**src/rtl/sdes_key_scheduler.sv**
```systemverilog
// sdes_key_scheduler
// Produces the round subkeys of an S-DES style key schedule from a 10-bit
// master key, one subkey per valid/ready transfer, in ascending (encrypt)
// or descending (decrypt) round order.
//
// Ports:
//   clk       - sole clock, rising edge
//   rst       - asynchronous active-high reset
//   start     - request a new schedule (only honoured while idle)
//   key       - 10-bit master key, captured with start
//   decrypt   - 0: rounds 0..N-1, 1: rounds N-1..0; captured with start
//   idle      - block can accept start
//   sk_valid  - subkey/sk_index hold a valid round subkey
//   sk_ready  - consumer accepts the current subkey
//   subkey    - 8-bit round subkey (registered)
//   sk_index  - 0-based round number of subkey
//   done      - one-cycle pulse after the final transfer
module sdes_key_scheduler #(
    parameter int NUM_ROUNDS = 2,
    parameter int IDX_W      = 4
) (
    input  logic             clk,
    input  logic             rst,
    input  logic             start,
    input  logic [9:0]       key,
    input  logic             decrypt,
    output logic             idle,
    output logic             sk_valid,
    input  logic             sk_ready,
    output logic [7:0]       subkey,
    output logic [IDX_W-1:0] sk_index,
    output logic             done
);

    typedef enum logic [1:0] {
        IDLE,
        EMIT,
        DONE
    } state_t;

    localparam logic [IDX_W-1:0] LAST_IDX = IDX_W'(NUM_ROUNDS - 1);
    localparam logic [IDX_W-1:0] IDX_ONE  = IDX_W'(1);

    // Cumulative left rotation of the last round: 1 for round 0, otherwise
    // 1+2r folded into the 5-bit half.
    localparam int               DEC_ROT_INT = (NUM_ROUNDS == 1) ? 1 : ((1 + 2 * (NUM_ROUNDS - 1)) % 5);
    localparam logic [2:0]       DEC_ROT     = 3'(DEC_ROT_INT);

    state_t     state;
    logic [4:0] l_half;
    logic [4:0] r_half;
    logic       mode;

    logic [9:0] p10;
    logic [2:0] load_rot;
    logic [4:0] load_l;
    logic [4:0] load_r;
    logic [4:0] step_l;
    logic [4:0] step_r;
    logic       last_round;

    // Left rotation of a 5-bit half by 0..4 positions.
    function automatic logic [4:0] rotl5(input logic [4:0] x, input logic [2:0] n);
        logic [4:0] y;
        case (n)
            3'd1:    y = {x[3:0], x[4]};
            3'd2:    y = {x[2:0], x[4:3]};
            3'd3:    y = {x[1:0], x[4:2]};
            3'd4:    y = {x[0], x[4:1]};
            default: y = x;
        endcase
        return y;
    endfunction

    // P8 selection of the rotated halves.
    function automatic logic [7:0] p8(input logic [4:0] l, input logic [4:0] r);
        return {r[4], l[2], r[3], l[1], r[2], l[0], r[0], r[1]};
    endfunction

    assign idle     = (state == IDLE);
    assign sk_valid = (state == EMIT);
    assign done     = (state == DONE);

    // Load path: P10 of the key, rotated straight to the first round to be
    // emitted. Step path: two rounds differ by a rotation of 2, so the
    // decrypt direction rotates right 2 (left 3) on every step, including
    // round 1 -> round 0 where the cumulative amount goes from 3 to 1.
    always_comb begin
        p10        = {key[7], key[5], key[8], key[3], key[6],
                      key[0], key[9], key[1], key[2], key[4]};
        load_rot   = decrypt ? DEC_ROT : 3'd1;
        load_l     = rotl5(p10[9:5], load_rot);
        load_r     = rotl5(p10[4:0], load_rot);
        step_l     = rotl5(l_half, mode ? 3'd3 : 3'd2);
        step_r     = rotl5(r_half, mode ? 3'd3 : 3'd2);
        last_round = mode ? (sk_index == '0) : (sk_index == LAST_IDX);
    end

    // Schedule FSM. subkey is computed from the halves being loaded or
    // stepped so that it is already valid in the cycle sk_valid rises and
    // after every accepted transfer. Key and mode are only captured in IDLE,
    // so later changes on key/decrypt/start cannot disturb a running schedule.
    always_ff @(posedge clk or posedge rst) begin
        if (rst) begin
            state    <= IDLE;
            l_half   <= '0;
            r_half   <= '0;
            mode     <= 1'b0;
            subkey   <= '0;
            sk_index <= '0;
        end else begin
            case (state)
                IDLE: begin
                    if (start) begin
                        l_half   <= load_l;
                        r_half   <= load_r;
                        mode     <= decrypt;
                        subkey   <= p8(load_l, load_r);
                        sk_index <= decrypt ? LAST_IDX : '0;
                        state    <= EMIT;
                    end
                end
                EMIT: begin
                    if (sk_ready) begin
                        if (last_round) begin
                            state <= DONE;
                        end else begin
                            l_half   <= step_l;
                            r_half   <= step_r;
                            subkey   <= p8(step_l, step_r);
                            sk_index <= mode ? (sk_index - IDX_ONE) : (sk_index + IDX_ONE);
                        end
                    end
                end
                DONE: begin
                    state <= IDLE;
                end
                default: begin
                    state <= IDLE;
                end
            endcase
        end
    end

endmodule

```
**config.mk**
```make
export PLATFORM = ihp-sg13g2
export DESIGN_NAME = sdes_key_scheduler
export DESIGN_NICKNAME = d
export VERILOG_FILES = /design/src/rtl/sdes_key_scheduler.sv
export SDC_FILE = /design/constraint.sdc
export NUM_CORES = 1
export LEC_CHECK = 0
export BUFFER_PORTS_ARGS = -buffer_cell sg13g2_buf_2
export CAP_MARGIN = 20
export CORE_AREA = 35 35 98 101
export CTS_CLUSTER_SIZE = 6
export DETAILED_ROUTE_END_ITERATION = 16
export DIE_AREA = 0 0 133 136
export PLACE_DENSITY = 0.79
export SYNTH_ARGS = -nofsm -noshare
export SYNTH_HDL_FRONTEND = slang
export SYNTH_SLANG_ARGS = --single-unit
```
**constraint.sdc**
```tcl
create_clock -name clk -period 1.5 [get_ports clk]
set_input_delay 0.15 -clock clk [delete_from_list [all_inputs] [get_ports clk]]
set_output_delay 0.15 -clock clk [all_outputs]
set_load 0.01 [all_outputs]
```
**ihp-sg13g2_excerpts/config.mk**
```make
# Some lines of ihp-sg13g2/config.mk
# The design's config.mk overrides what is set with ?=.
export DONT_USE_CELLS += \
sg13g2_lgcp_1 \
sg13g2_sighold \
sg13g2_slgcp_1 \
sg13g2_dfrbp_2
export CORE_MARGIN ?= 17.5
export PLACE_DENSITY ?= 0.65
export MIN_ROUTING_LAYER    ?= Metal2
export MAX_ROUTING_LAYER    ?= Metal5
```
**ihp-sg13g2_excerpts/tech.lef**
```lef
# Some lines of ihp-sg13g2/lef/sg13g2_tech.lef
LAYER Metal2
  TYPE ROUTING ;
  DIRECTION VERTICAL ;
  PITCH 0.48 ;
  WIDTH 0.20 ;
END Metal2
LAYER Metal3
  TYPE ROUTING ;
  DIRECTION HORIZONTAL ;
  PITCH 0.42 ;
  WIDTH 0.20 ;
END Metal3
LAYER Metal4
  TYPE ROUTING ;
  DIRECTION VERTICAL ;
  PITCH 0.48 ;
  WIDTH 0.20 ;
END Metal4
LAYER Metal5
  TYPE ROUTING ;
  DIRECTION HORIZONTAL ;
  PITCH 0.42 ;
  WIDTH 0.20 ;
END Metal5
# Some lines of ihp-sg13g2/lef/sg13g2_stdcell.lef
SITE CoreSite
  CLASS CORE ;
  SIZE 0.48 BY 3.78 ;
END CoreSite
```
**ihp-sg13g2_excerpts/setRC.tcl**
```tcl
# Some lines of ihp-sg13g2/setRC.tcl
# Resistance in kohm and capacitance in pF, per um of wire. Final timing uses extracted values instead.
set_layer_rc -layer Metal2 -resistance 2.53519E-03 -capacitance 1.69121E-04
set_layer_rc -layer Metal3 -resistance 1.54329E-03 -capacitance 1.82832E-04
set_layer_rc -layer Metal4 -resistance 6.31424E-04 -capacitance 1.66454E-04
set_layer_rc -layer Metal5 -resistance 6.84051E-04 -capacitance 8.57431E-05
set_wire_rc -signal -resistance 2.07259E-03 -capacitance 1.73072E-04
set_wire_rc -clock -resistance 2.48603E-03 -capacitance 1.44812E-04
```
**ihp-sg13g2_excerpts/cells.lib**
```liberty
/* Parts of the Liberty data used for synthesis and timing (excerpt, values as in the source). It
   holds, for a selection of cell families, the type with the most total area after synthesis of run
   1. It also covers part of the worst setup path after synthesis of run 1. Some of that path's arcs
   have their delay table, in full. Where several tables fit an arc's edges, the slowest sets its
   delay; tables that set no delay on this path are left out. The other tables are samples, cut to
   their first index points. Everything else is left out. */
/* ihp-sg13g2/lib/sg13g2_stdcell_typ_1p20V_25C.lib */
library (sg13g2_stdcell_typ_1p20V_25C) {
  delay_model : table_lookup;
  capacitive_load_unit (1,pf);
  leakage_power_unit : "1pW";
  time_unit : "1ns";
  voltage_unit : "1V";
  input_threshold_pct_fall : 50;
  input_threshold_pct_rise : 50;
  nom_temperature : 25;
  nom_voltage : 1.2;
  output_threshold_pct_fall : 50;
  output_threshold_pct_rise : 50;
  slew_lower_threshold_pct_fall : 20;
  slew_lower_threshold_pct_rise : 20;
  slew_upper_threshold_pct_fall : 80;
  slew_upper_threshold_pct_rise : 80;
  operating_conditions (sg13g2_stdcell_typ_1p20V_25C) {
    process : 1;
    temperature : 25;
    voltage : 1.2;
  }
  power_lut_template (POWER_7x7ds1) {
    variable_1 : input_transition_time;
    variable_2 : total_output_net_capacitance;
  }
  lu_table_template (TIMING_DELAY_7x7ds1) {
    variable_1 : input_net_transition;
    variable_2 : total_output_net_capacitance;
  }
  power_lut_template (passive_POWER_7x1ds1) {
    variable_1 : input_transition_time;
  }
  cell (sg13g2_a21oi_1) {
    area : 9.072;
    cell_leakage_power : 114.477;
    pin (Y) {
      direction : "output";
      function : "!((A1*A2)+B1)";
    }
    pin (A1) {
      direction : "input";
      capacitance : 0.00301392;
      rise_capacitance : 0.00298592;
      fall_capacitance : 0.00304192;
    }
    pin (A2) {
      direction : "input";
      capacitance : 0.00304949;
      rise_capacitance : 0.00309582;
      fall_capacitance : 0.00300316;
    }
    pin (B1) {
      direction : "input";
      capacitance : 0.00287829;
      rise_capacitance : 0.0029488;
      fall_capacitance : 0.00280779;
    }
  }
  cell (sg13g2_a21oi_2) {
    area : 14.5152;
    pin (Y) {
      direction : "output";
      function : "!((A1*A2)+B1)";
      timing () {
        related_pin : "A2";
        timing_sense : negative_unate;
        timing_type : combinational;
        cell_fall (TIMING_DELAY_7x7ds1) {
          index_1 ("0.0186, 0.0966, 0.174, 0.3294, 0.6408, 1.263, 2.5074");
          index_2 ("0.001, 0.0468, 0.078, 0.1296, 0.216, 0.36, 0.6");
          values ( \
            "0.0407251, 0.137925, 0.202065, 0.307787, 0.48467, 0.778815, 1.269", \
            "0.0687005, 0.175312, 0.239961, 0.345859, 0.522582, 0.817359, 1.30722", \
            "0.0866366, 0.20758, 0.274904, 0.381935, 0.558917, 0.853367, 1.34405", \
            "0.11129, 0.26087, 0.336004, 0.449969, 0.630277, 0.925324, 1.41572", \
            "0.144108, 0.344108, 0.436008, 0.566609, 0.763178, 1.06845, 1.56157", \
            "0.187736, 0.467709, 0.587161, 0.751876, 0.984449, 1.32542, 1.84446", \
            "0.247789, 0.635837, 0.80511, 1.02643, 1.32488, 1.7403, 2.3329" \
          );
        }
      }
    }
    pin (A1) {
      direction : "input";
      capacitance : 0.00581304;
      rise_capacitance : 0.00575811;
      fall_capacitance : 0.00586796;
    }
    pin (A2) {
      direction : "input";
      capacitance : 0.00608028;
      rise_capacitance : 0.00617136;
      fall_capacitance : 0.0059892;
    }
    pin (B1) {
      direction : "input";
      capacitance : 0.00564011;
      rise_capacitance : 0.00578165;
      fall_capacitance : 0.00549856;
    }
  }
  cell (sg13g2_dfrbpq_1) {
    area : 48.9888;
    cell_leakage_power : 510.516;
    pin (Q) {
      direction : "output";
      function : "IQ";
    }
    pin (CLK) {
      direction : "input";
      capacitance : 0.00276968;
      rise_capacitance : 0.00296935;
      fall_capacitance : 0.00253673;
      internal_power () {
        rise_power (passive_POWER_7x1ds1) {
          index_1 ("0.0186, 0.0966, 0.174");
          values ( \
            "0.0110468, 0.0106605, 0.0106869" \
          );
        }
      }
    }
    pin (D) {
      direction : "input";
      capacitance : 0.00141962;
      rise_capacitance : 0.00140953;
      fall_capacitance : 0.00142972;
    }
    pin (RESET_B) {
      direction : "input";
      capacitance : 0.00508666;
      rise_capacitance : 0.00509659;
      fall_capacitance : 0.00507838;
    }
    ff (IQ,IQN) {
      clear : "RESET_B'";
      clocked_on : "CLK";
      next_state : "D";
    }
  }
  cell (sg13g2_mux2_1) {
    area : 18.144;
    cell_leakage_power : 246.339;
    pin (X) {
      direction : "output";
      function : "(!S*A0)+(S*A1)";
      timing () {
        related_pin : "S";
        timing_sense : negative_unate;
        timing_type : combinational;
        when : "(A0 * !A1)";
        cell_rise (TIMING_DELAY_7x7ds1) {
          index_1 ("0.0186, 0.0966, 0.174, 0.3294, 0.6408, 1.263, 2.5074");
          index_2 ("0.001, 0.0234, 0.039, 0.0648, 0.108, 0.18, 0.3");
          values ( \
            "0.115562, 0.184804, 0.228487, 0.300162, 0.420002, 0.619189, 0.950864", \
            "0.148863, 0.218209, 0.261906, 0.333675, 0.453421, 0.652689, 0.984593", \
            "0.169573, 0.238893, 0.282511, 0.354227, 0.473924, 0.673092, 1.00505", \
            "0.198968, 0.268352, 0.312032, 0.383808, 0.503451, 0.702602, 1.03451", \
            "0.239616, 0.309238, 0.352924, 0.424786, 0.544443, 0.743686, 1.07545", \
            "0.291374, 0.361519, 0.405289, 0.477068, 0.596893, 0.796155, 1.12786", \
            "0.354329, 0.426147, 0.46997, 0.541779, 0.661602, 0.861093, 1.19323" \
          );
        }
      }
      internal_power () {
        related_pin : "S";
        rise_power (POWER_7x7ds1) {
          index_1 ("0.0186, 0.0966, 0.174");
          index_2 ("0.001, 0.0234, 0.039");
          values ( \
            "0.00907677, 0.00945737, 0.00948487", \
            "0.00898543, 0.00934673, 0.00940513", \
            "0.00895423, 0.00924473, 0.00930633" \
          );
        }
      }
    }
    pin (A0) {
      direction : "input";
      capacitance : 0.00278055;
      rise_capacitance : 0.00282301;
      fall_capacitance : 0.00273808;
    }
    pin (A1) {
      direction : "input";
      capacitance : 0.00288461;
      rise_capacitance : 0.0029269;
      fall_capacitance : 0.00284232;
    }
    pin (S) {
      direction : "input";
      capacitance : 0.00505031;
      rise_capacitance : 0.00509659;
      fall_capacitance : 0.00500403;
    }
  }
  cell (sg13g2_nor4_2) {
    area : 21.7728;
    pin (Y) {
      direction : "output";
      function : "!(A+B+C+D)";
      timing () {
        related_pin : "D";
        timing_sense : negative_unate;
        timing_type : combinational;
        cell_rise (TIMING_DELAY_7x7ds1) {
          index_1 ("0.0186, 0.0966, 0.174, 0.3294, 0.6408, 1.263, 2.5074");
          index_2 ("0.001, 0.0468, 0.078, 0.1296, 0.216, 0.36, 0.6");
          values ( \
            "0.0622659, 0.339914, 0.524625, 0.829638, 1.33947, 2.18925, 3.60652", \
            "0.0865372, 0.365531, 0.550956, 0.856861, 1.36738, 2.21835, 3.6346", \
            "0.10441, 0.392836, 0.578081, 0.88404, 1.39485, 2.24543, 3.66182", \
            "0.129409, 0.45039, 0.636735, 0.941819, 1.453, 2.30386, 3.72115", \
            "0.166101, 0.55329, 0.753328, 1.06395, 1.57442, 2.42375, 3.84058", \
            "0.220015, 0.705173, 0.942359, 1.28658, 1.81679, 2.66525, 4.07752", \
            "0.301002, 0.919793, 1.21571, 1.63282, 2.23821, 3.14494, 4.57077" \
          );
        }
      }
    }
    pin (A) {
      direction : "input";
      capacitance : 0.00575888;
      rise_capacitance : 0.00569235;
      fall_capacitance : 0.0058254;
    }
    pin (B) {
      direction : "input";
      capacitance : 0.00571716;
      rise_capacitance : 0.00569981;
      fall_capacitance : 0.0057345;
    }
    pin (C) {
      direction : "input";
      capacitance : 0.00567206;
      rise_capacitance : 0.00570015;
      fall_capacitance : 0.00564397;
    }
    pin (D) {
      direction : "input";
      capacitance : 0.00553397;
      rise_capacitance : 0.00571868;
      fall_capacitance : 0.00534926;
    }
  }
}
```
* After elaboration in Yosys (flattened, before gate mapping) *
Cells that the tools add are included.

word-level totals
  bits in registers = 25
  word-level logic and storage cells = 61

operators by class
  $add $sub $neg = 2
  equality and inequality tests = 16
  mux-type cells = 29
  reduce and logical (&&, ||, !) cells = 7

operators by type and width
  cell                                                 count
  case mux 5 bit (4 select lines)                      4
  2-to-1 mux 5 bit                                     6
  2-to-1 mux 8 bit                                     3
  case mux 5 bit (2 select lines)                      2
  2-to-1 mux 4 bit                                     4
  case mux 8 bit (2 select lines)                      1
  equality test 2 bit, second input constant           5
  2-to-1 mux 2 bit                                     4
  case mux 4 bit (2 select lines)                      1
  equality test 2 x 1 -> 1 bit, second input constant  3
  equality test 2 x 3 -> 1 bit, second input constant  2
  != test 5 x 1 -> 1 bit, second input constant        1
  AND reduction 5 bit                                  1
  adder 4 x 1 -> 4 bit, second input constant          1
  equality test 4 x 1 -> 1 bit, second input constant  1
  zero test 4 bit                                      1
  != test 2 x 1 -> 1 bit, second input constant        2
  != test 2 bit, second input constant                 2
  case mux 2 bit (2 select lines)                      1
  AND reduction 4 bit                                  1
  subtractor 4 x 1 -> 4 bit, second input constant     1
  2-to-1 mux 1 bit                                     3
  AND reduction 3 bit                                  1
  zero test 2 bit                                      1
  other kinds (2)                                      2

* Longest topological paths before layout *
Gate-level depths: netlist of run 1.

  depth in word-level cells = 6
  gate-level depth with buffers = 7
  mapped depth without buffers = 5

* Worst setup path before layout of run 1 *
OpenSTA, ideal clock, no wires.

  path type = reg2reg
  start = register mode
  end = register l_half[3]
  library setup time = 0.118 ns
  arrival time = 0.898 ns
  required time = 1.382 ns
  path slack = 0.484 ns
  stages on the path, launching flop included = 7
  cell sequence = dfrbpq_1 -> buf_8 -> xnor2_1 -> nor4_2 -> a21oi_2 -> buf_8 -> mux2_1

between the ends
  word-level cells in the longest chain between the ends = 6
  elaborated cells on any way between the ends = 13
  classes of those cells = 6 x eq/ne; 6 x mux; 1 x reduce/logical

RTL lines
  what                                                  RTL line  text
  start: declaration                                    52        logic mode;
  start signal: assignment                              117       mode <= decrypt;
  2-to-1 mux 1 bit                                      94        step_l = rotl5(l_half, mode ? 3'd3 : 3'd2);
  equality test 2 x 3 -> 1 bit (tied with other cells)  65        case (n)
  case mux 5 bit (4 select lines)                       65
  2-to-1 mux 5 bit                                      125       if (last_round) begin
  2-to-1 mux 5 bit                                      124       if (sk_ready) begin
  case mux 5 bit (2 select lines)                       112       case (state)
  end signal: assignment                                115       l_half <= load_l;
  end signal: assignment                                128       l_half <= step_l;
  end: declaration                                      50        logic [4:0] l_half;

Several ways; a longest one is shown, not always the timed one. The select of a mux whose other input is x is not followed.
A chain may end at the register's enable or synchronous reset.

* Worst setup path in the final report of run 1 *
  start = register mode
  end = register subkey[2]

between the ends
  word-level cells in the longest chain between the ends = 6
  elaborated cells on any way between the ends = 12
  classes of those cells = 5 x eq/ne; 6 x mux; 1 x reduce/logical

RTL lines
  what                                                  RTL line  text
  2-to-1 mux 1 bit                                      94
  equality test 2 x 3 -> 1 bit (tied with other cells)  65
  case mux 5 bit (4 select lines)                       65
  2-to-1 mux 8 bit                                      125
  2-to-1 mux 8 bit                                      124
  case mux 8 bit (2 select lines)                       112
  end signal: assignment                                118       subkey <= p8(load_l, load_r);
  end signal: assignment                                130       subkey <= p8(step_l, step_r);
  end: declaration                                      30        output logic [7:0] subkey,

Several ways; a longest one is shown, not always the timed one. The select of a mux whose other input is x is not followed.

* The excerpt's cells in the synthesized netlist of run 1 *
instances and area
  library cell                   count  area (µm²)
  dfrbpq_1                       17     832.8
  mux2_1                         21     381.0
  a21oi_1                        16     145.2
  nor4_2                         1      21.8
  a21oi_2                        1      14.5
  types not in the excerpt (17)  72     653.1
  total                          128    2048.4

* Cell delays on the worst setup path before layout of run 1 *
OpenSTA, ideal clock, no wires.

launch
  path type = reg2reg
  launch clock arrival = 0.0000 ns

arc by arc
  library cell  timing arc  transitions  slew at the input (ns)  fanout  output load (pF)  arc delay (ns)  output arrival (ns)
  dfrbpq_1      CLK->Q      rise->fall   0.0000                  1       0.0084            0.1635          0.1635
  buf_8         A->X        fall->fall   0.0358                  7       0.0207            0.0782          0.2417
  xnor2_1       B->Y        fall->fall   0.0239                  3       0.0111            0.1152          0.3569
  nor4_2        D->Y        fall->rise   0.0897                  3       0.0121            0.1521          0.5090
  a21oi_2       A2->Y       rise->fall   0.1673                  5       0.0246            0.1468          0.6557
  buf_8         A->X        fall->fall   0.1033                  10      0.0459            0.1185          0.7742
  mux2_1        S->X        fall->rise   0.0352                  1       0.0014            0.1239          0.8981

at the end point
  arrival time = 0.8981 ns
  required time = 1.3819 ns
  path slack = 0.4838 ns

==> results of run 1 <==
sequential cells by signal, indices dropped and copies added (netlist names):
name	cells
sk_index	4
state	2
mode	1
subkey	8
l_half	2
kinds of logic (layout without fill, tap and decap cells):
| logic type | count (synthesis) | count (layout) | synth area share [%] |
|---|---|---|---|
| buf+inv | 16 | 55 | 6.820 |
| mux | 21 | 21 | 18.60 |
| compound gates | 34 | 34 | 16.12 |
| simple gates | 39 | 39 | 17.10 |
| flops | 17 | 17 | 40.66 |
| xor+xnor | 1 | 1 | 0.7086 |
cells in the final DEF, fill, tap and decap left out:
cell	Yosys	final
a21o_1	4	4
a21oi_1	16	16
a21oi_2	1	1
a22oi_1	1	1
and3_1	1	1
buf_1	7	9
buf_2	1	37
dfrbpq_1	17	17
inv_1	6	9
mux2_1	21	21
nand2_1	4	4
nand2b_1	13	13
nand3_1	3	3
nand4_1	1	1
nor2_1	12	12
nor2b_1	2	2
nor4_1	1	1
nor4_2	1	1
o21ai_1	12	12
or4_1	1	1
xnor2_1	1	1
Yosys cell counts:
cell | count | area share [%]
a21oi_2 | 1 | 0.71
nor4_1 | 1 | 0.53
o21ai_1 | 12 | 5.3
nand3_1 | 3 | 1.3
or4_1 | 1 | 0.71
a21oi_1 | 16 | 7.1
mux2_1 | 21 | 19
nand4_1 | 1 | 0.53
nand2_1 | 4 | 1.4
nor2_1 | 12 | 4.3
buf_8 | 2 | 2.3
and3_1 | 1 | 0.62
dfrbpq_1 | 17 | 41
buf_1 | 7 | 2.5
nand2b_1 | 13 | 5.8
inv_1 | 6 | 1.6
nor4_2 | 1 | 1.1
xnor2_1 | 1 | 0.71
a22oi_1 | 1 | 0.53
buf_2 | 1 | 0.44
a21o_1 | 4 | 2.5
nor2b_1 | 2 | 0.89
report_power, final:
group | internal [mW] | total (mW) | switching, mW
combinational | 0.558 | 1.11 | 0.551
sequential | 0.909 | 1.05 | 0.140
clock | 0.0722 | 0.176 | 0.104
area by class of cell:
| cell class | instances | share of cell area (%) |
|---|---|---|
| inverter | 6 | 1.385 |
| sequential | 17 | 35.31 |
| multi-input combinational | 95 | 45.62 |
| clock buffer | 5 | 1.923 |
| timing repair buffer | 41 | 15.08 |
| clock inverter | 3 | 0.6923 |
tightest hold or removal path, stage by stage:
cell     delay, ns
buf_2         0.06
nand2_1       0.05
nor2_1        0.04
layer usage:
metal   track usage, %  vias up
Metal1               -      533
Metal2           8.900      420
Metal3           4.495       15
Metal4               0        0
Metal5               0        -
worst min-delay path by stage:
stage	startpoint	end	slack (ns)	cells past startpoint
after floorplan	sk_ready	state[1]	0.24	2
after global placement	state[1]	state[0]	0.28	1
after detailed placement	state[1]	state[0]	0.29	1
after CTS	sk_ready	state[1]	0.13	3
after global routing	sk_ready	state[1]	0.12	3
final	sk_ready	state[1]	0.14	3
per-stage QoR:
step	area, um^2	hold WS, ns	power [mW]	std cells	utilization (%)
global route	2359	0.1182	2.490	167	62.02
global placement	2297	0.2794	2.137	159	60.40
CTS	2359	0.1312	2.358	167	62.02
detailed placement	2297	0.2884	2.175	159	60.40
floorplan	2048	0.2444	1.884	128	-
finish	2359	0.1403	2.334	167	62.02
==> impl_metrics.json, run 1 <==
{
  "max_freq_mhz": 838.9,
  "cts_tree": "built",
  "relSlewSlack_pct": 90.57,
  "diodes": 0,
  "fin_ws_ns": 0.3079,
  "numCtsBuffers": 5,
  "netlist_area_um2": 2048,
  "cp.depth": 5,
  "worstSkewPairLatency_ns": 0.19,
  "maxSlewViolCount": 0,
  "cts_hold_buf": 0,
  "worstMarginPinSlew_ns": 0.2366,
  "gp_congestion": 0.4823,
  "root_buffer": "buf_2",
  "finalHoldViolations": 0,
  "fill_cells": 201,
  "post-route-period-util_pct": 79.47,
  "avgSynthCellArea_um2": 16.00,
  "die_y_um": 136,
  "critPathLaunch": "mode",
  "startpoint_type": "flop",
  "post_cts.repair.setup_buffers": 0,
  "wl_metal2_um": 2585,
  "multi_input_area_um2": 1076,
  "drt-total-wl_um": 4292,
  "ys_ff_latch": 17,
  "seq_area_um2": 832.8,
  "outcome": "finished, final reports clean",
  "dr.max_layer_used": "Metal4",
  "criticalPathCategory": "reg2reg",
  "antenna_found_initial": 0,
  "grt_pass1_vias": 948,
  "viasPerCell": 5.796,
  "grt_max_degree": 9,
  "setup_tns_ns": 0,
  "clkTransAtPathRegs_ns": 0.06,
  "ff2ff_setup_slack_ns": 0.31,
  "core_region_area_um2": 3803,
  "start_util_pct": 53.86,
  "finalCriticalPeriod_ns": 1.192,
  "hold_path.class": "in2reg",
  "port_buffers": 29,
  "synth-seq-area-share_pct": 40.66,
  "vias": 968,
  "die_area_um2": 18090,
  "taps": 0,
  "drt_iter0_drc": 46,
  "worstPathArrival_ns": 1.26,
  "crit_chain": "xnor2_1, nor4_2, a21oi_2, buf_1, mux2_1",
  "overflow": 0,
  "cap_violations": 0,
  "num_rows": 16,
  "chipWidth_um": 133,
  "finalNetCount": 181,
  "dr_wl_metal4_um": 119,
  "max_stage_delay_ns": 0.23,
  "cts_buffer_depth": 2,
  "r2r-end": "subkey[2]",
  "rsz0062_at_grt": "false",
  "regToRegStartpoint": "mode",
  "first_pass_iters": 4,
  "cp.buffers_inverters": 1,
  "cp_max_fo": 6,
  "reg2regPathDepth": 5,
  "hpwl_um": 3558,
  "htree_levels": 2,
  "drive_gt1_share_pct": 23.35,
  "cp_slowest_cell": "dfrbpq_1",
  "place_ws_ns": 0.3400,
  "cts_resized": 0,
  "dr_wl_metal3_um": 1588,
  "route.detailed.drc": 0,
  "cp-endpoint": "subkey[2]",
  "skew_ns": 0.009743,
  "drv_fanout": 0,
  "power_density_nw_per_um2": 989.5,
  "ios": 30,
  "cts.sinks": 17,
  "grt_first_pass_wirelength_um": 6271,
  "area.growth.synth_to_final_pct": 15.15,
  "synthesis.nets": 143,
  "grt_use_total_pct": 3.216,
  "synth_warnings": 1,
  "worst_ep_required_time_ns": 1.57,
  "netlist_instances": 128,
  "path_delay_family": "flip-flops",
  "report.final.setup_viol": 0,
  "routedWlPerCell_um": 25.70,
  "total_leakage_power_nw": 104.1,
  "postRouteAntennaNets": 0,
  "vdd_drop_max_mv": 5.606,
  "end_kind": "flop",
  "yosysUniqueCellTypes": 22
}
(Power assumes the default switching activity.)
==> run 2: changes to the inputs <==
Clock period 1.5 ns to 1.1 ns, I/O delays scaled along.
==> run 2 against run 1 <==
Final cell count grew 4.2%; maximum frequency up 15%; clock-buffer cell count did not move; final area grew 2.8%; sequential cell count unchanged; die area unchanged; wire length up 3.1%; critical path type unchanged.
==> impl_metrics.json, run 2 (same netlist as run 1, synthesis figures left out) <==
{
  "outcome": "finished, final reports clean",
  "dr_wl_metal3_um": 1578,
  "worstMarginPinSlew_ns": 0.2133,
  "hpwl_um": 3670,
  "chipWidth_um": 133,
  "root_buffer": "buf_2",
  "wl_metal2_um": 2780,
  "mostFrequentLayoutCell": "buf_2",
  "combPwrFrac_pct": 48.9,
  "cp_max_fo": 5,
  "grt_pass1_vias": 971,
  "report.final.setup_viol": 0,
  "cap_violations": 0,
  "cts.sinks": 17,
  "first_pass_iters": 4,
  "worst_ep_required_time_ns": 1.17,
  "port_buffers": 29,
  "skew_ns": 0.009173,
  "grt_use_total_pct": 3.310,
  "rsz0062_at_grt": "true",
  "largest_register_ff_count": 8,
  "clkTransAtPathRegs_ns": 0.06,
  "p_clk_share_pct": 7.3,
  "antenna_found_initial": 0,
  "drive_gt1_share_pct": 25.86,
  "maxSlewViolCount": 0,
  "gp_congestion": 0.4845,
  "finalNetCount": 188,
  "worstPathArrival_ns": 1.11,
  "hold_path.class": "in2reg",
  "total_leakage_power_nw": 98.63,
  "finalHoldViolations": 0,
  "num_rows": 16,
  "cts_buffer_depth": 2,
  "dr_wl_metal4_um": 68,
  "routedWlPerCell_um": 25.44,
  "numCtsBuffers": 5,
  "relSlewSlack_pct": 91.49,
  "placed_cells": 163,
  "grt_first_pass_wirelength_um": 6458,
  "taps": 0,
  "max_freq_mhz": 961.7,
  "final_cell_mix": "39 x buf_2, 21 x mux2_1, 15 x a21oi_1, 15 x dfrbpq_1, 14 x buf_1",
  "worstSkewPairLatency_ns": 0.19,
  "cts_hold_buf": 0,
  "post-route-period-util_pct": 94.53,
  "vdd_drop_max_mv": 10.14,
  "drv_fanout": 0,
  "drt-total-wl_um": 4427,
  "p_seq_share_pct": 43.9,
  "top_regs": "subkey (8), sk_index (4)",
  "regMostFlops": "subkey",
  "switching_share_pct": 33.87,
  "die_area_um2": 18090,
  "p_int_mw": 2.160,
  "die_y_um": 136,
  "start_util_pct": 53.86,
  "criticalPathCategory": "reg2reg",
  "design_area_um2": 2424,
  "overflow": 0,
  "viasPerCell": 5.649,
  "diodes": 0,
  "area.growth.synth_to_final_pct": 18.33,
  "power_density_nw_per_um2": 1348,
  "fill_cells": 207,
  "drt_iter0_drc": 45,
  "core_region_area_um2": 3803,
  "htree_levels": 2,
  "switchingPower_mw": 1.107,
  "startpoint_type": "flop",
  "grt_max_degree": 9,
  "ios": 30,
  "power_mw": 3.267,
  "finalCriticalPeriod_ns": 1.040,
  "cts_tree": "built",
  "postRouteAntennaNets": 0,
  "layoutNonFillerInstCount": 174,
  "dpl_cell_area_um2": 2322,
  "route.detailed.drc": 0,
  "vias": 983,
  "end_kind": "flop"
}
==> run 2: changes by cell type in the layout (fill, tap and decap cells not counted) <==
cell / change
dfrbpq_1: -2
a21oi_1: -1
a21oi_2: +1
buf_1: +5
buf_2: +2
inv_2: +1
dfrbpq_2: +2
inv_1: -1
==> run 2: area by class of cell <==
class,instances,area [um^2],area share (%)
Multi-Input combinational cell,95,1081,44.61
Sequential cell,17,836.4,34.51
Timing Repair Buffer,48,410.1,16.92
Clock buffer,5,45.36,1.871
Inverter,6,34.47,1.422
Clock inverter,3,16.33,0.6737
==> run 2: through the flow <==
step / worst slack [ns] / hold slack [ns] / util (%) / TNS [ns]
after floorplan: 0.08380 / 0.2044 / - / 0
after global placement: 0.07937 / 0.2764 / 61.07 / 0
after detailed placement: 0.03999 / 0.2831 / 61.07 / 0
after CTS: 0.01114 / 0.08731 / 62.69 / 0
after global routing: -0.01988 / 0.08096 / 63.74 / -0.1422
final: 0.06015 / 0.1000 / 63.74 / 0
==> run 2: power by group through the flow <==
stage	registers [mW]	clock network (mW)	logic, mW
2_1_floorplan	1.41	0	1.15
3_3_place_gp	1.44	0	1.49
3_5_place_dp	1.45	0	1.53
4_1_cts	1.44	0.247	1.54
5_1_grt	1.47	0.263	1.75
6_report	1.43	0.237	1.60
==> run 2: final timing paths <==
check / startpoint / endpoint / slack, ns / cells past startpoint
max: mode / subkey[7] / 0.06 / 5
min: sk_ready / state[1] / 0.10 / 3
max reg2reg: mode / subkey[7] / 0.06 / 5
min reg2reg: state[1] / state[0] / 0.30 / 1
max in group asynchronous: rst / sk_index[3] / 0.65 / 3
min in group asynchronous: rst / subkey[3] / 0.17 / 2
==> run 2: metal layers <==
metal   vias to the layer above  part of all wire, %  global-route usage, %
Metal4                        0                  1.5                      0
Metal3                       17                   36                  4.749
Metal2                      418                   63                  9.001
Metal5                        -                    0                      0
Metal1                      548                    -                      -
==> run 2: repair_timing <==
item,in CTS,in global routing
endpoints found under the setup margin,0,14
gates resized for setup,0,8
setup buffers,0,3
==> run 2: critical path, cell delays in order (launching register included) <==
cell and delay [ns]:
dfrbpq_2 0.21, xnor2_1 0.13, nor4_2 0.20, a21oi_2 0.11
buf_2 0.13, mux2_1 0.14
==> run 3: changes to the inputs <==
Settings changed: ABC_AREA set to 1, CORE_AREA 35 35 98 101 to unset, CORE_MARGIN set to 35, CORE_UTILIZATION set to 55, DIE_AREA 0 0 133 136 to unset, PLACE_DENSITY 0.79 to 0.81.
==> run 3 against run 2 <==
Wire length up 14%; first-iteration DRC count up 140%; clock power up 7%; clock skew up 0.0023 ns; via count up 28%.
==> impl_metrics.json, run 3 <==
{
  "ff2ff_setup_slack_ns": 0.06,
  "hpwl_um": 4167,
  "report.final.setup_viol": 0,
  "fill_cells": 223,
  "postRouteAntennaNets": 0,
  "max_freq_mhz": 964.7,
  "multi_input_area_um2": 1085,
  "yosysTopAreaCell": "dfrbpq_1",
  "finalHoldViolations": 0,
  "grt_use_total_pct": 3.933,
  "routedWlPerCell_um": 22.25,
  "numCtsBuffers": 5,
  "yosys.area.top_type_share_pct": 37.56,
  "synth.most_common_cell": "nand2_1",
  "cp-endpoint": "subkey[3]",
  "first_pass_iters": 4,
  "wl_metal2_um": 2658,
  "clkTransAtPathRegs_ns": 0.06,
  "largest_register_ff_count": 8,
  "start_util_pct": 57.86,
  "port_buffers": 29,
  "cts_resized": 0,
  "overflow": 0,
  "vdd_drop_max_mv": 9.141,
  "startpoint_type": "flop",
  "final_cell_mix": "38 x buf_2, 36 x nand2_1, 31 x inv_1",
  "synth-seq-area-share_pct": 37.56,
  "whs_path_depth": 2,
  "worstSkewPairLatency_ns": 0.20,
  "top_regs": "subkey (8), sk_index (4)",
  "cts_hold_buf": 0,
  "finalNetCount": 241,
  "critPathLaunch": "sk_index[0]",
  "cap_violations": 0,
  "ios": 30,
  "criticalPathCategory": "reg2reg",
  "yosysUniqueCellTypes": 19,
  "maxSlewViolCount": 0,
  "synth.area.top_cells": "dfrbpq_1 38%, nand2_1 12%, o21ai_1 9.8%, inv_1 6.9%, nor2_1 5.6%",
  "relSlewSlack_pct": 91.24,
  "dr.max_layer_used": "Metal4",
  "ys_ff_latch": 17,
  "worstPathArrival_ns": 1.10,
  "die_y_um": 133.5,
  "power_density_nw_per_um2": 1255,
  "synth-main-ff-cell": "dfrbpq_1",
  "die_area_um2": 17820,
  "num_rows": 16,
  "netlist_instances": 182,
  "skew_ns": 0.01145,
  "synth_warnings": 1,
  "htree_levels": 2,
  "rsz0062_at_grt": "true",
  "setup_tns_ns": 0,
  "grt_pass1_vias": 1218,
  "mostFrequentLayoutCell": "buf_2",
  "post-route-period-util_pct": 94.24,
  "avgSynthCellArea_um2": 12.18,
  "r2r-end": "subkey[3]",
  "worstMarginPinSlew_ns": 0.2197,
  "final_util_pct": 66.81,
  "seq_area_um2": 834.6,
  "drive_gt1_share_pct": 24.67,
  "antenna_found_initial": 0,
  "end_kind": "flop",
  "chipWidth_um": 133.5,
  "hold_path.class": "in2reg",
  "drt-total-wl_um": 5050,
  "core_region_area_um2": 3832,
  "root_buffer": "buf_2",
  "grt_max_degree": 9,
  "regMostFlops": "subkey",
  "regToRegStartpoint": "sk_index[0]",
  "drt_iter0_drc": 106,
  "cts_tree": "built",
  "taps": 0,
  "area.growth.synth_to_final_pct": 15.47,
  "worst_ep_required_time_ns": 1.16,
  "route.detailed.drc": 0,
  "ys_top_cells_by_count": "36 x nand2_1, 28 x inv_1, 24 x o21ai_1, 17 x dfrbpq_1, 17 x nor2_1",
  "diodes": 0,
  "outcome": "finished, final reports clean",
  "netlist_area_um2": 2217,
  "dr_wl_metal4_um": 216,
  "grt_first_pass_wirelength_um": 7740,
  "cp_max_fo": 8,
  "reg2regPathDepth": 6,
  "post_cts.repair.setup_buffers": 0,
  "synthesis.nets": 197,
  "viasPerCell": 5.555,
  "gp_congestion": 0.5002,
  "vias": 1261,
  "finalCriticalPeriod_ns": 1.037,
  "dr_wl_metal3_um": 2175,
  "cts_buffer_depth": 2,
  "drv_fanout": 0,
  "total_leakage_power_nw": 89.82,
  "cts.sinks": 17
}
-- run 3: cell count changes after synthesis, sizes merged, moves of 6 or more --
cell	previous run	this run
nand2b	13	2
nor2	12	20
o21ai	12	24
mux2	21	0
a21oi	17	11
nand2	4	47
nand3	3	13
inv	6	29
-- run 3: metal layers --
layer	GRT usage, %	vias to the layer above
Metal5	0	-
Metal3	5.942	43
Metal1	-	662
Metal4	0	0
Metal2	10.25	556
-- run 3: cell type report --
class / count / area share (%)
Clock inverter: 3 / 0.6378
Clock buffer: 5 / 1.772
Inverter: 29 / 6.378
Multi-Input combinational cell: 124 / 42.38
Timing Repair Buffer: 49 / 16.23
Sequential cell: 17 / 32.60
-- run 3: logic make-up (layout without fill, tap and decap cells) --
kind of cell,count (synthesis),count (layout),synth area share (%)
simple gates,86,86,32.65
buf+inv,41,86,13.50
compound gates,35,35,14.32
flops,17,17,37.56
xor+xnor,3,3,1.964
-- run 3: report_power, final --
| part | internal (mW) | switching (mW) | total [mW] |
|---|---|---|---|
| Clock | 0.0986 | 0.154 | 0.253 |
| Sequential | 1.23 | 0.158 | 1.38 |
| Combinational | 0.620 | 0.958 | 1.58 |
| Total | 1.94 | 1.27 | 3.21 |
-- run 3: metrics by stage --
step           cells  hold WS, ns  total power [mW]  setup WS, ns  area [um^2]
2_1_floorplan    182       0.1926             2.532        0.1869         2217
3_3_place_gp     219       0.2659             2.902        0.1371         2497
3_5_place_dp     219       0.2678             2.969       0.09988         2497
4_1_cts          227      0.05254             3.218       0.06445         2558
5_1_grt          227      0.03140             3.470     -0.005066         2560
6_report         227      0.05821             3.213       0.06335         2560
-- run 3: worst min-delay path by stage --
stage	start	slack, ns	endpoint
after floorplan	sk_ready	0.19	state[0]
after CTS	sk_ready	0.05	state[0]
final	sk_ready	0.06	state[0]
after global routing	sk_ready	0.03	state[0]
after global placement	sk_ready	0.27	state[0]
after detailed placement	sk_ready	0.27	state[0]
-- run 3: critical path, cell delays in order (launching register included) --
cell      delay [ns]
dfrbpq_1        0.27
xnor2_1         0.15
nor3_2          0.07
nor2_2          0.12
buf_2           0.17
nand2_1         0.07
o21ai_1         0.04
